File: config.mk
export PLATFORM = asap7
export DESIGN_NAME = cluster_frame_tx
export DESIGN_NICKNAME = d
export VERILOG_FILES = /design/src/rtl/cluster_frame_tx_pkg.sv /design/src/rtl/cluster_frame_tx_hit_slot_bank.sv /design/src/rtl/cluster_frame_tx.sv
export SDC_FILE = /design/constraint.sdc
export NUM_CORES = 2
export LEC_CHECK = 0
export BUFFER_PORTS_ARGS = -buffer_cell BUFx2_ASAP7_75t_R
export CAP_MARGIN = 20
export CELL_PAD_IN_SITES_DETAIL_PLACEMENT = 0
export CELL_PAD_IN_SITES_GLOBAL_PLACEMENT = 1
export CORE_MARGIN = 2
export CORE_UTILIZATION = 35
export CORNER = BC
export CTS_CLUSTER_SIZE = 25
export DETAILED_ROUTE_END_ITERATION = 8
export GPL_TIMING_DRIVEN = 0
export PLACE_DENSITY = 0.59
export SETUP_SLACK_MARGIN = 10.0
export SYNTH_ARGS = -nofsm -noshare
export SYNTH_HDL_FRONTEND = slang
export SYNTH_SLANG_ARGS = --single-unit
File: constraint.sdc
# times in ps, capacitances in fF
create_clock -name clk -period 570 [get_ports clk]
set_input_delay 114 -clock clk [delete_from_list [all_inputs] [get_ports clk]]
set_output_delay 114 -clock clk [all_outputs]
set_load 0.5 [all_outputs]
File: src/rtl/cluster_frame_tx_pkg.sv
// Shared constants, state codes and hit-word layout for the cluster frame transmitter.
// The hit word packs a presence flag above the raw x/y coordinates.
package cluster_frame_tx_pkg;

  localparam logic [15:0] SYNC_WORD = 16'hAAAA;
  localparam int          NCH       = 16;
  localparam int          NBEAT     = 16;
  localparam int          MAX_HITS  = 256;

  localparam int HW_W     = 13;
  localparam int HW_C_BIT = 12;
  localparam int HW_X_MSB = 11;
  localparam int HW_X_LSB = 6;
  localparam int HW_Y_MSB = 5;
  localparam int HW_Y_LSB = 0;

  typedef logic [2:0]      state_t;
  typedef logic [HW_W-1:0] hit_word_t;

  localparam state_t ST_COLLECT = 3'd0;
  localparam state_t ST_SYNC    = 3'd1;
  localparam state_t ST_DATA    = 3'd2;
  localparam state_t ST_TRAIL   = 3'd3;
  localparam state_t ST_GAP     = 3'd4;

  // Coordinates go out unmodified; the receiver applies the +1 offset.
  function automatic hit_word_t make_hit_word(input logic [5:0] x, input logic [5:0] y);
    hit_word_t w;
    w                    = '0;
    w[HW_C_BIT]          = 1'b1;
    w[HW_X_MSB:HW_X_LSB] = x;
    w[HW_Y_MSB:HW_Y_LSB] = y;
    return w;
  endfunction

endpackage

File: src/rtl/cluster_frame_tx_hit_slot_bank.sv
// 16 channel banks x 16 beat entries of hit words, with per-slot valid bits.
// Slot n lives in bank n mod 16 at entry n div 16; reads return zero for empty slots.
module hit_slot_bank
  import cluster_frame_tx_pkg::*;
(
  input  logic                       clk,
  input  logic                       rst,
  input  logic                       i_clr,
  input  logic                       i_we,
  input  logic [7:0]                 i_waddr,
  input  hit_word_t                  i_wdata,
  input  logic [3:0]                 i_rbeat,
  output logic [NCH-1:0][HW_W-1:0]   o_rdata
);

  hit_word_t        r_mem [NCH][NBEAT];
  logic [NCH-1:0]   r_vld [NBEAT];

  // Data storage carries no reset; the valid bits alone decide what is visible.
  always_ff @(posedge clk) begin
    if (i_we) begin
      r_mem[i_waddr[3:0]][i_waddr[7:4]] <= i_wdata;
    end
  end

  always_ff @(posedge clk) begin
    if (rst || i_clr) begin
      for (int b = 0; b < NBEAT; b++) begin
        r_vld[b] <= '0;
      end
    end else if (i_we) begin
      r_vld[i_waddr[7:4]][i_waddr[3:0]] <= 1'b1;
    end
  end

  always_comb begin
    o_rdata = '0;
    for (int c = 0; c < NCH; c++) begin
      o_rdata[c] = r_vld[i_rbeat][c] ? r_mem[c][i_rbeat] : '0;
    end
  end

endmodule

File: src/rtl/cluster_frame_tx.sv
// Collects a hit stream per event and emits it as a framed burst:
// SYNC word, 16 data beats across 16 channels, event-id trailer, then an idle gap.
module cluster_frame_tx
  import cluster_frame_tx_pkg::*;
#(
  parameter int GAP_CYCLES = 2
) (
  input  logic        clk,
  input  logic        rst,
  input  logic        s_valid,
  output logic        s_ready,
  input  logic [5:0]  s_x,
  input  logic [5:0]  s_y,
  input  logic        s_null,
  input  logic        s_last,
  input  logic [9:0]  s_evt_id,
  output logic [15:0] fiber,
  output logic [15:0] fxch00,
  output logic [15:0] fxch01,
  output logic [15:0] fxch02,
  output logic [15:0] fxch03,
  output logic [15:0] fxch04,
  output logic [15:0] fxch05,
  output logic [15:0] fxch06,
  output logic [15:0] fxch07,
  output logic [15:0] fxch08,
  output logic [15:0] fxch09,
  output logic [15:0] fxch10,
  output logic [15:0] fxch11,
  output logic [15:0] fxch12,
  output logic [15:0] fxch13,
  output logic [15:0] fxch14,
  output logic [15:0] fxch15,
  output logic        ovf,
  output state_t      dbg_state
);

  // Handshake: a beat transfers on a rising edge where s_valid and s_ready are
  // both high; s_ready is high exactly while the FSM sits in COLLECT.

  state_t       r_state;
  state_t       w_nstate;
  logic [3:0]   r_beat;
  logic [3:0]   r_gap;
  logic [8:0]   r_cnt;
  logic [9:0]   r_evt;
  logic         r_s_ready;
  logic [15:0]  r_fiber;
  logic [15:0]  r_fxch [NCH];
  logic         r_ovf;

  logic                     w_accept;
  logic                     w_hit;
  logic                     w_full;
  logic                     w_store;
  logic                     w_drop;
  logic [3:0]               w_rbeat;
  logic [NCH-1:0][HW_W-1:0] w_rdata;

  assign w_accept = s_valid && r_s_ready && (r_state == ST_COLLECT);
  assign w_hit    = w_accept && !s_null;
  assign w_full   = (r_cnt == 9'(MAX_HITS));
  assign w_store  = w_hit && !w_full;
  assign w_drop   = w_hit && w_full;

  // The read address leads the output register by one beat.
  assign w_rbeat  = (r_state == ST_DATA) ? (r_beat + 4'd1) : 4'd0;

  always_comb begin
    w_nstate = r_state;
    case (r_state)
      ST_COLLECT: if (w_accept && s_last) w_nstate = ST_SYNC;
      ST_SYNC:    w_nstate = ST_DATA;
      ST_DATA:    if (r_beat == 4'(NBEAT - 1)) w_nstate = ST_TRAIL;
      ST_TRAIL:   w_nstate = ST_GAP;
      ST_GAP:     if (r_gap == 4'(GAP_CYCLES - 1)) w_nstate = ST_COLLECT;
      default:    w_nstate = ST_COLLECT;
    endcase
  end

  hit_slot_bank u_bank (
    .clk     (clk),
    .rst     (rst),
    .i_clr   (r_state == ST_GAP),
    .i_we    (w_store),
    .i_waddr (r_cnt[7:0]),
    .i_wdata (make_hit_word(s_x, s_y)),
    .i_rbeat (w_rbeat),
    .o_rdata (w_rdata)
  );

  always_ff @(posedge clk) begin
    if (rst) begin
      r_state   <= ST_COLLECT;
      r_beat    <= '0;
      r_gap     <= '0;
      r_cnt     <= '0;
      r_evt     <= '0;
      r_s_ready <= 1'b1;
      r_fiber   <= '0;
      r_ovf     <= 1'b0;
      for (int c = 0; c < NCH; c++) begin
        r_fxch[c] <= '0;
      end
    end else begin
      r_state   <= w_nstate;
      r_s_ready <= (w_nstate == ST_COLLECT);
      r_ovf     <= w_drop;
      r_beat    <= (r_state == ST_DATA) ? r_beat + 4'd1 : 4'd0;
      r_gap     <= (r_state == ST_GAP) ? r_gap + 4'd1 : 4'd0;

      if (r_state == ST_GAP) begin
        r_cnt <= '0;
      end else if (w_store) begin
        r_cnt <= r_cnt + 9'd1;
      end

      if (w_accept && s_last) begin
        r_evt <= s_evt_id;
      end

      // Outputs are decoded from the next state so they line up with it.
      if (w_nstate == ST_SYNC) begin
        r_fiber <= SYNC_WORD;
      end else if (w_nstate == ST_TRAIL) begin
        r_fiber <= {6'b0, r_evt};
      end else begin
        r_fiber <= '0;
      end

      for (int c = 0; c < NCH; c++) begin
        r_fxch[c] <= (w_nstate == ST_DATA) ? {3'b000, w_rdata[c]} : 16'h0000;
      end
    end
  end

  assign s_ready   = r_s_ready;
  assign fiber     = r_fiber;
  assign ovf       = r_ovf;
  assign dbg_state = r_state;

  assign fxch00 = r_fxch[0];
  assign fxch01 = r_fxch[1];
  assign fxch02 = r_fxch[2];
  assign fxch03 = r_fxch[3];
  assign fxch04 = r_fxch[4];
  assign fxch05 = r_fxch[5];
  assign fxch06 = r_fxch[6];
  assign fxch07 = r_fxch[7];
  assign fxch08 = r_fxch[8];
  assign fxch09 = r_fxch[9];
  assign fxch10 = r_fxch[10];
  assign fxch11 = r_fxch[11];
  assign fxch12 = r_fxch[12];
  assign fxch13 = r_fxch[13];
  assign fxch14 = r_fxch[14];
  assign fxch15 = r_fxch[15];

endmodule

## Yosys cells after proc, flatten, opt, wreduce, memory -nomap -nowiden

Memory sizes are Yosys's and may differ from the RTL's.
Index checks and enable logic that the tools add are counted.

- Bits in registers: 48
- RAM bits: 3536
- Input bits: 27
- Output and inout bits: 277
- Word-level logic and storage cells: 188
- Memories kept: 3

Memory list:

| memory | words | width | rd ports | clocked after Yosys merged registers in | wr ports | RTL line | RTL |
|---|---|---|---|---|---|---|---|
| u_bank.r_mem | 16 | 192 | 16 | 0 | 1 | cluster_frame_tx_hit_slot_bank.sv:16 | `hit_word_t r_mem [NCH][NBEAT];` |
| u_bank.r_vld | 16 | 16 | 1 | 0 | 16 | cluster_frame_tx_hit_slot_bank.sv:17 | `logic [NCH-1:0] r_vld [NBEAT];` |
| r_fxch | 16 | 13 | 16 | 0 | 16 | cluster_frame_tx.sv:49 | `logic [15:0] r_fxch [NCH];` |

- $add $sub $neg: 3
- Magnitude comparators: 5
- Equality and inequality tests: 10
- Mux-type cells: 119
- Bitwise operators: 20
- Reductions and logical operators: 18

Operator list:

| cell | count |
|---|---|
| $mux 13 | 81 |
| $bmux 13 s4 | 16 |
| $mux 208 | 1 |
| $mux 16 | 4 |
| $demux 13 s4 | 1 |
| $or 1x1->1 | 16 |
| $reduce_or 16->1 | 1 |
| $pmux 3 s5 | 1 |
| $eq 3x2->1 const B | 4 |
| $ge 5x5->1 const B | 2 |
| $mux 10 | 1 |
| $not 4->5 | 2 |
| $add 9x1->9 const B | 1 |
| $eq 9x9->1 const B | 1 |
| $mux 3 | 3 |
| $add 4x1->4 const B | 2 |
| $logic_and 1x1->1 | 8 |
| $mux 1 | 8 |
| $mux 4 | 2 |
| $eq 3x1->1 const B | 2 |
| $logic_not 3->1 | 2 |
| $reduce_or 2->1 | 3 |
| $lt 4x5->1 const B | 1 |
| $lt 5x1->1 const B | 1 |
| other kinds (9) | 11 |

## Longest topological paths before layout

- Depth in word-level cells: 9
- Depth in mapped cells: 11
- Gate-level depth less buffers: 6

## Hierarchy

A second synthesis with hierarchy kept.

- Cell total of the unflattened synthesis: 19525
- Area total of the unflattened synthesis: 2495.309 um2

Modules (own cells, without submodules):

| module | times used | cells each | area an instance (um2) | sequential area each (um2) |
|---|---|---|---|---|
| hit_slot_bank | 1 | 18602 | 2371.204 | 1045.094 |
| cluster_frame_tx | 1 | 923 | 124.105 | 73.192 |

## Worst setup path before layout

OpenSTA, ideal clock, no wires.

- Path kind: input to register
- Start point: input s_valid
- End point: memory u_bank.r_mem[11][148] (netlist bit)
- Arrival: 307.6 ps
- Data required time: 554.9 ps
- Path slack: 247.4 ps
- Stages: 10
- Path buffers: 4
- Cell sequence: INVx1 -> OR5x1 -> BUFx6f -> OR4x2 -> BUFx6f -> OR2x2 -> BUFx6f -> BUFx12f -> NAND2x1 -> OA21x2

- Cells in the longest elaborated chain, start to end: 6

Ends and longest elaborated chain:

| item | RTL line | RTL |
|---|---|---|
| start: declaration | cluster_frame_tx.sv:10 | `input logic s_valid,` |
| $logic_and 1x1->1 (2 in a row) | cluster_frame_tx.sv:60 | `assign w_accept = s_valid && r_s_ready && (r_state == ST_COLLECT);` |
| $logic_and 1x1->1 | cluster_frame_tx.sv:61 | `assign w_hit = w_accept && !s_null;` |
| $logic_and 1x1->1 | cluster_frame_tx.sv:63 | `assign w_store = w_hit && !w_full;` |
| $mux 1 | cluster_frame_tx_hit_slot_bank.sv:21 | `if (i_we) begin` |
| $mux 208 (not written as such) | cluster_frame_tx_hit_slot_bank.sv:22 | `r_mem[i_waddr[3:0]][i_waddr[7:4]] <= i_wdata;` |
| end: declaration | cluster_frame_tx_hit_slot_bank.sv:16 |  |

Every way passes these cells.

## Worst setup path in the final report

- Start point: register r_state[0], in the netlist dbg_state[0]
- End point: memory u_bank.r_mem[10][46] (netlist bit)

- Cells in the longest elaborated chain, start to end: 6

Ends and longest elaborated chain:

| item | RTL line | RTL |
|---|---|---|
| start: declaration | cluster_frame_tx.sv:41 | `state_t r_state;` |
| start signal: assignment | cluster_frame_tx.sv:106 | `r_state <= w_nstate;` |
| $logic_not 3->1 | cluster_frame_tx.sv:60 |  |
| $logic_and 1x1->1 | cluster_frame_tx.sv:60 |  |
| $logic_and 1x1->1 | cluster_frame_tx.sv:61 |  |
| $logic_and 1x1->1 | cluster_frame_tx.sv:63 |  |
| $mux 1 | cluster_frame_tx_hit_slot_bank.sv:21 |  |
| $mux 208 (not written as such) | cluster_frame_tx_hit_slot_bank.sv:22 |  |

Every way passes these cells.

==> out/qor.csv <==
metric;value;unit
status;finished clean;
# diodes;0;
DR vias;192492;
M3 WL;49100;um
Post-Layout Cell Count;18529;
most area-hungry cell type in the Yosys netlist;DFFHQNx1;
Core ar.;6570;um2
number of global-route vias before repair;146468;
top cells by area, synth;DFFHQNx1, OA21x2, NAND2x1;
FF+latch area;1040;um2
chip height;85.2;um
kind of critical path;reg2reg;
Total GRT Usage;17.5;%
first-pass GRT wire length;139000;um
Crit. Startpoint;dbg_state[0];
PwrDens;8460;nW/um2
WL M2;40200;um
Top delay family on crit path;simple AND/OR/NAND/NOR gates;
Worst Clk Skew;15.4;ps
Starting Density;35.1;%
Total Wirelength;112000;um
Synth Cell Area;2310;um2
slowest stage cell on the critical path;OR4x1;
register area share after synthesis;45.2;%
top cells by count, synth;DFFHQNx1, OA21x2, NAND2x1, AO21x1, BUFx2;
CP Capture Type;flop;
Worst-Margin Slew;184;ps
dominant cell by count in the synthesized netlist;DFFHQNx1;
Crit path buffers/inverters;3;
Leakage Power;1730;nW
largest net degree at the start of global routing;25;
multi-input logic area;1090;um2
hold_sp;rst;
Crit path arrival time;597;ps
max-slew violations;0;
Final #Nets;17345;
Async SR Flop Fraction;0;%
Buffers on Ports;240;
Critical Path Fanout Max;10;
highest layer used for signal routing;M7;
total grt overflow;0;
Placed Instances;18136;
Final setup viols;0;
Final min period;484;ps
VDD IR max;6310;uV
Die Footprint;7270;um2
Pre-Repair DR Iteration Count;8;
Final GP Congestion;0.685;
H-tree levels;4;
relative slew slack;42.6;%
setup TNS;0;ps
Max Clk Rate;2060;MHz
CTS Buf Count;198;
top-area cell type share of the netlist area;45.2;%
CTS max path bufs;4;
Clk Latency, worst-skew pair;125;ps
critical path's largest stage delay;85;ps
final worst path period share;85.0;%
Synth Warn #;1;
CTS root buf;BUFx16f;
Detailed Route Iter0 Violations;5552;
Worst-path clk slew;21;ps
share of cells above drive strength 1;34.6;%
post-CTS setup buffer count;0;
CTS tree;built;
Mean Syn Cell Area;0.138;um2
Gate Count Post-Synth;16793;
vias per inst;10.4;
max cap viols;0;
die width;85.2;um
RR Startpoint;dbg_state[0];
post-DP HPWL;78700;um
I/O Pins;304;
Critical Path RT;683;ps
Hold Crit Class;in2reg;
DRC errors left;0;
P&R area growth vs syn;7.15;%
library cells used by synthesis;43;
unrepaired setup endpoints after global routing;false;
CTS sink cnt;3579;
Most common cell on crit path;BUFx3;
Cell Chain, Critical Path;NAND2x1 -> OR5x1 -> OR4x1 -> BUFx3 -> OR2x2 -> BUFx3 -> BUFx2 -> OA21x2;
Synth Flop Type;DFFHQNx1;
element type at the critical path start;flop;
row count;300;
Wirelength per Cell;6.06;um
Yosys reg bits;3579;
Final Hold Fails;0;
Post-DRT Antenna Nets;0;
fillcell total;31290;
worst hold slack;27.3;ps
M4 routed WL;18100;um
[through the flow]
stage	cell area [um2]	util [%]	setup slack [ps]	total power, mW
2_1_floorplan	2310	-	247	11.3
6_report	2470	37.6	85.7	20.9
3_3_place_gp	2360	35.9	67.7	11.8
4_1_cts	2470	37.6	97.5	20.8
5_1_grt	2470	37.6	86.0	21.2
3_5_place_dp	2360	35.9	68.5	11.8
[final timing paths]
check	depth (start not counted)	end	slack (ps)
worst max register to register	8	u_bank.r_mem[10][46]	86
worst max-delay path	8	u_bank.r_mem[10][46]	86
worst min register to register	1	u_bank.r_vld[12][7]	36
worst min-delay path	3	dbg_state[2]	27
[cells in the final DEF (no fill, tap or decap), types with 199 or more instances in the layout]
| cell type | instances |
|---|---|
| BUFx24 | 199 |
| AND4x1 | 795 |
| OR3x1 | 390 |
| OA211x2 | 760 |
| AO221x1 | 841 |
| AO21x1 | 1791 |
| DFFHQNx1 | 3579 |
| BUFx2 | 1986 |
| INVx1 | 315 |
| NOR2x1 | 954 |
| OA21x2 | 2221 |
| BUFx3 | 248 |
| NAND2x1 | 2212 |
[final cells by class]
type                       count  share of cell area (%)
tie                           51                  0.0901
buffer                      2056                    6.61
inverter                     316                   0.560
tap                         1053                    1.24
timing repair buffer         275                   0.810
clock inverter                44                   0.221
multi-input combinational  10841                    44.0
sequential                  3579                    42.2
clock buffer                 314                    4.31
[layer usage]
| metal | vias up | track usage [%] |
|---|---|---|
| M1 | 60093 | - |
| M2 | 112469 | 38.4 |
| M3 | 17637 | 32.5 |
| M4 | 2177 | 10.6 |
| M5 | 102 | 4.39 |
| M6 | 14 | 0.0723 |
| M7 | - | 0 |
[power by group]
| part | total, mW | internal, mW | switching [mW] |
|---|---|---|---|
| sequential | 9.86 | 9.68 | 0.180 |
| clock | 9.40 | 5.61 | 3.79 |
| combinational | 1.67 | 0.654 | 1.01 |
[worst register-to-register path, stage by stage (launching register included)]
cell	delay [ps]
DFFHQNx1	69
NAND2x1	38
OR5x1	54
OR4x1	86
BUFx3	63
OR2x2	60
BUFx3	20
BUFx2	39
OA21x2	43
[kinds of logic after synthesis]
kind of cell	synth area share, %
buf+inv	7.68
other cells	0.00189
compound gates	28.5
flops	45.2
simple gates	18.6
xor+xnor	0.0631
[repair_timing]
action / CTS / global route
hold buffers: 35 / 0
endpoints found under the hold margin: 38 / 0
resized for setup: 0 / 0
endpoints found under the setup margin: 0 / 0
[registers in the layout, indices dropped and copies added (netlist names)]
| signal | cells |
|---|---|
| u_bank.r_mem | 3072 |
| u_bank.r_vld | 256 |
| r_fxch | 208 |
| fiber | 11 |
| r_evt | 10 |
| r_cnt | 9 |
| r_beat | 4 |
| r_gap | 4 |
| dbg_state | 3 |
| ovf | 1 |
| s_ready | 1 |
Power figures use the tool's default switching activity.
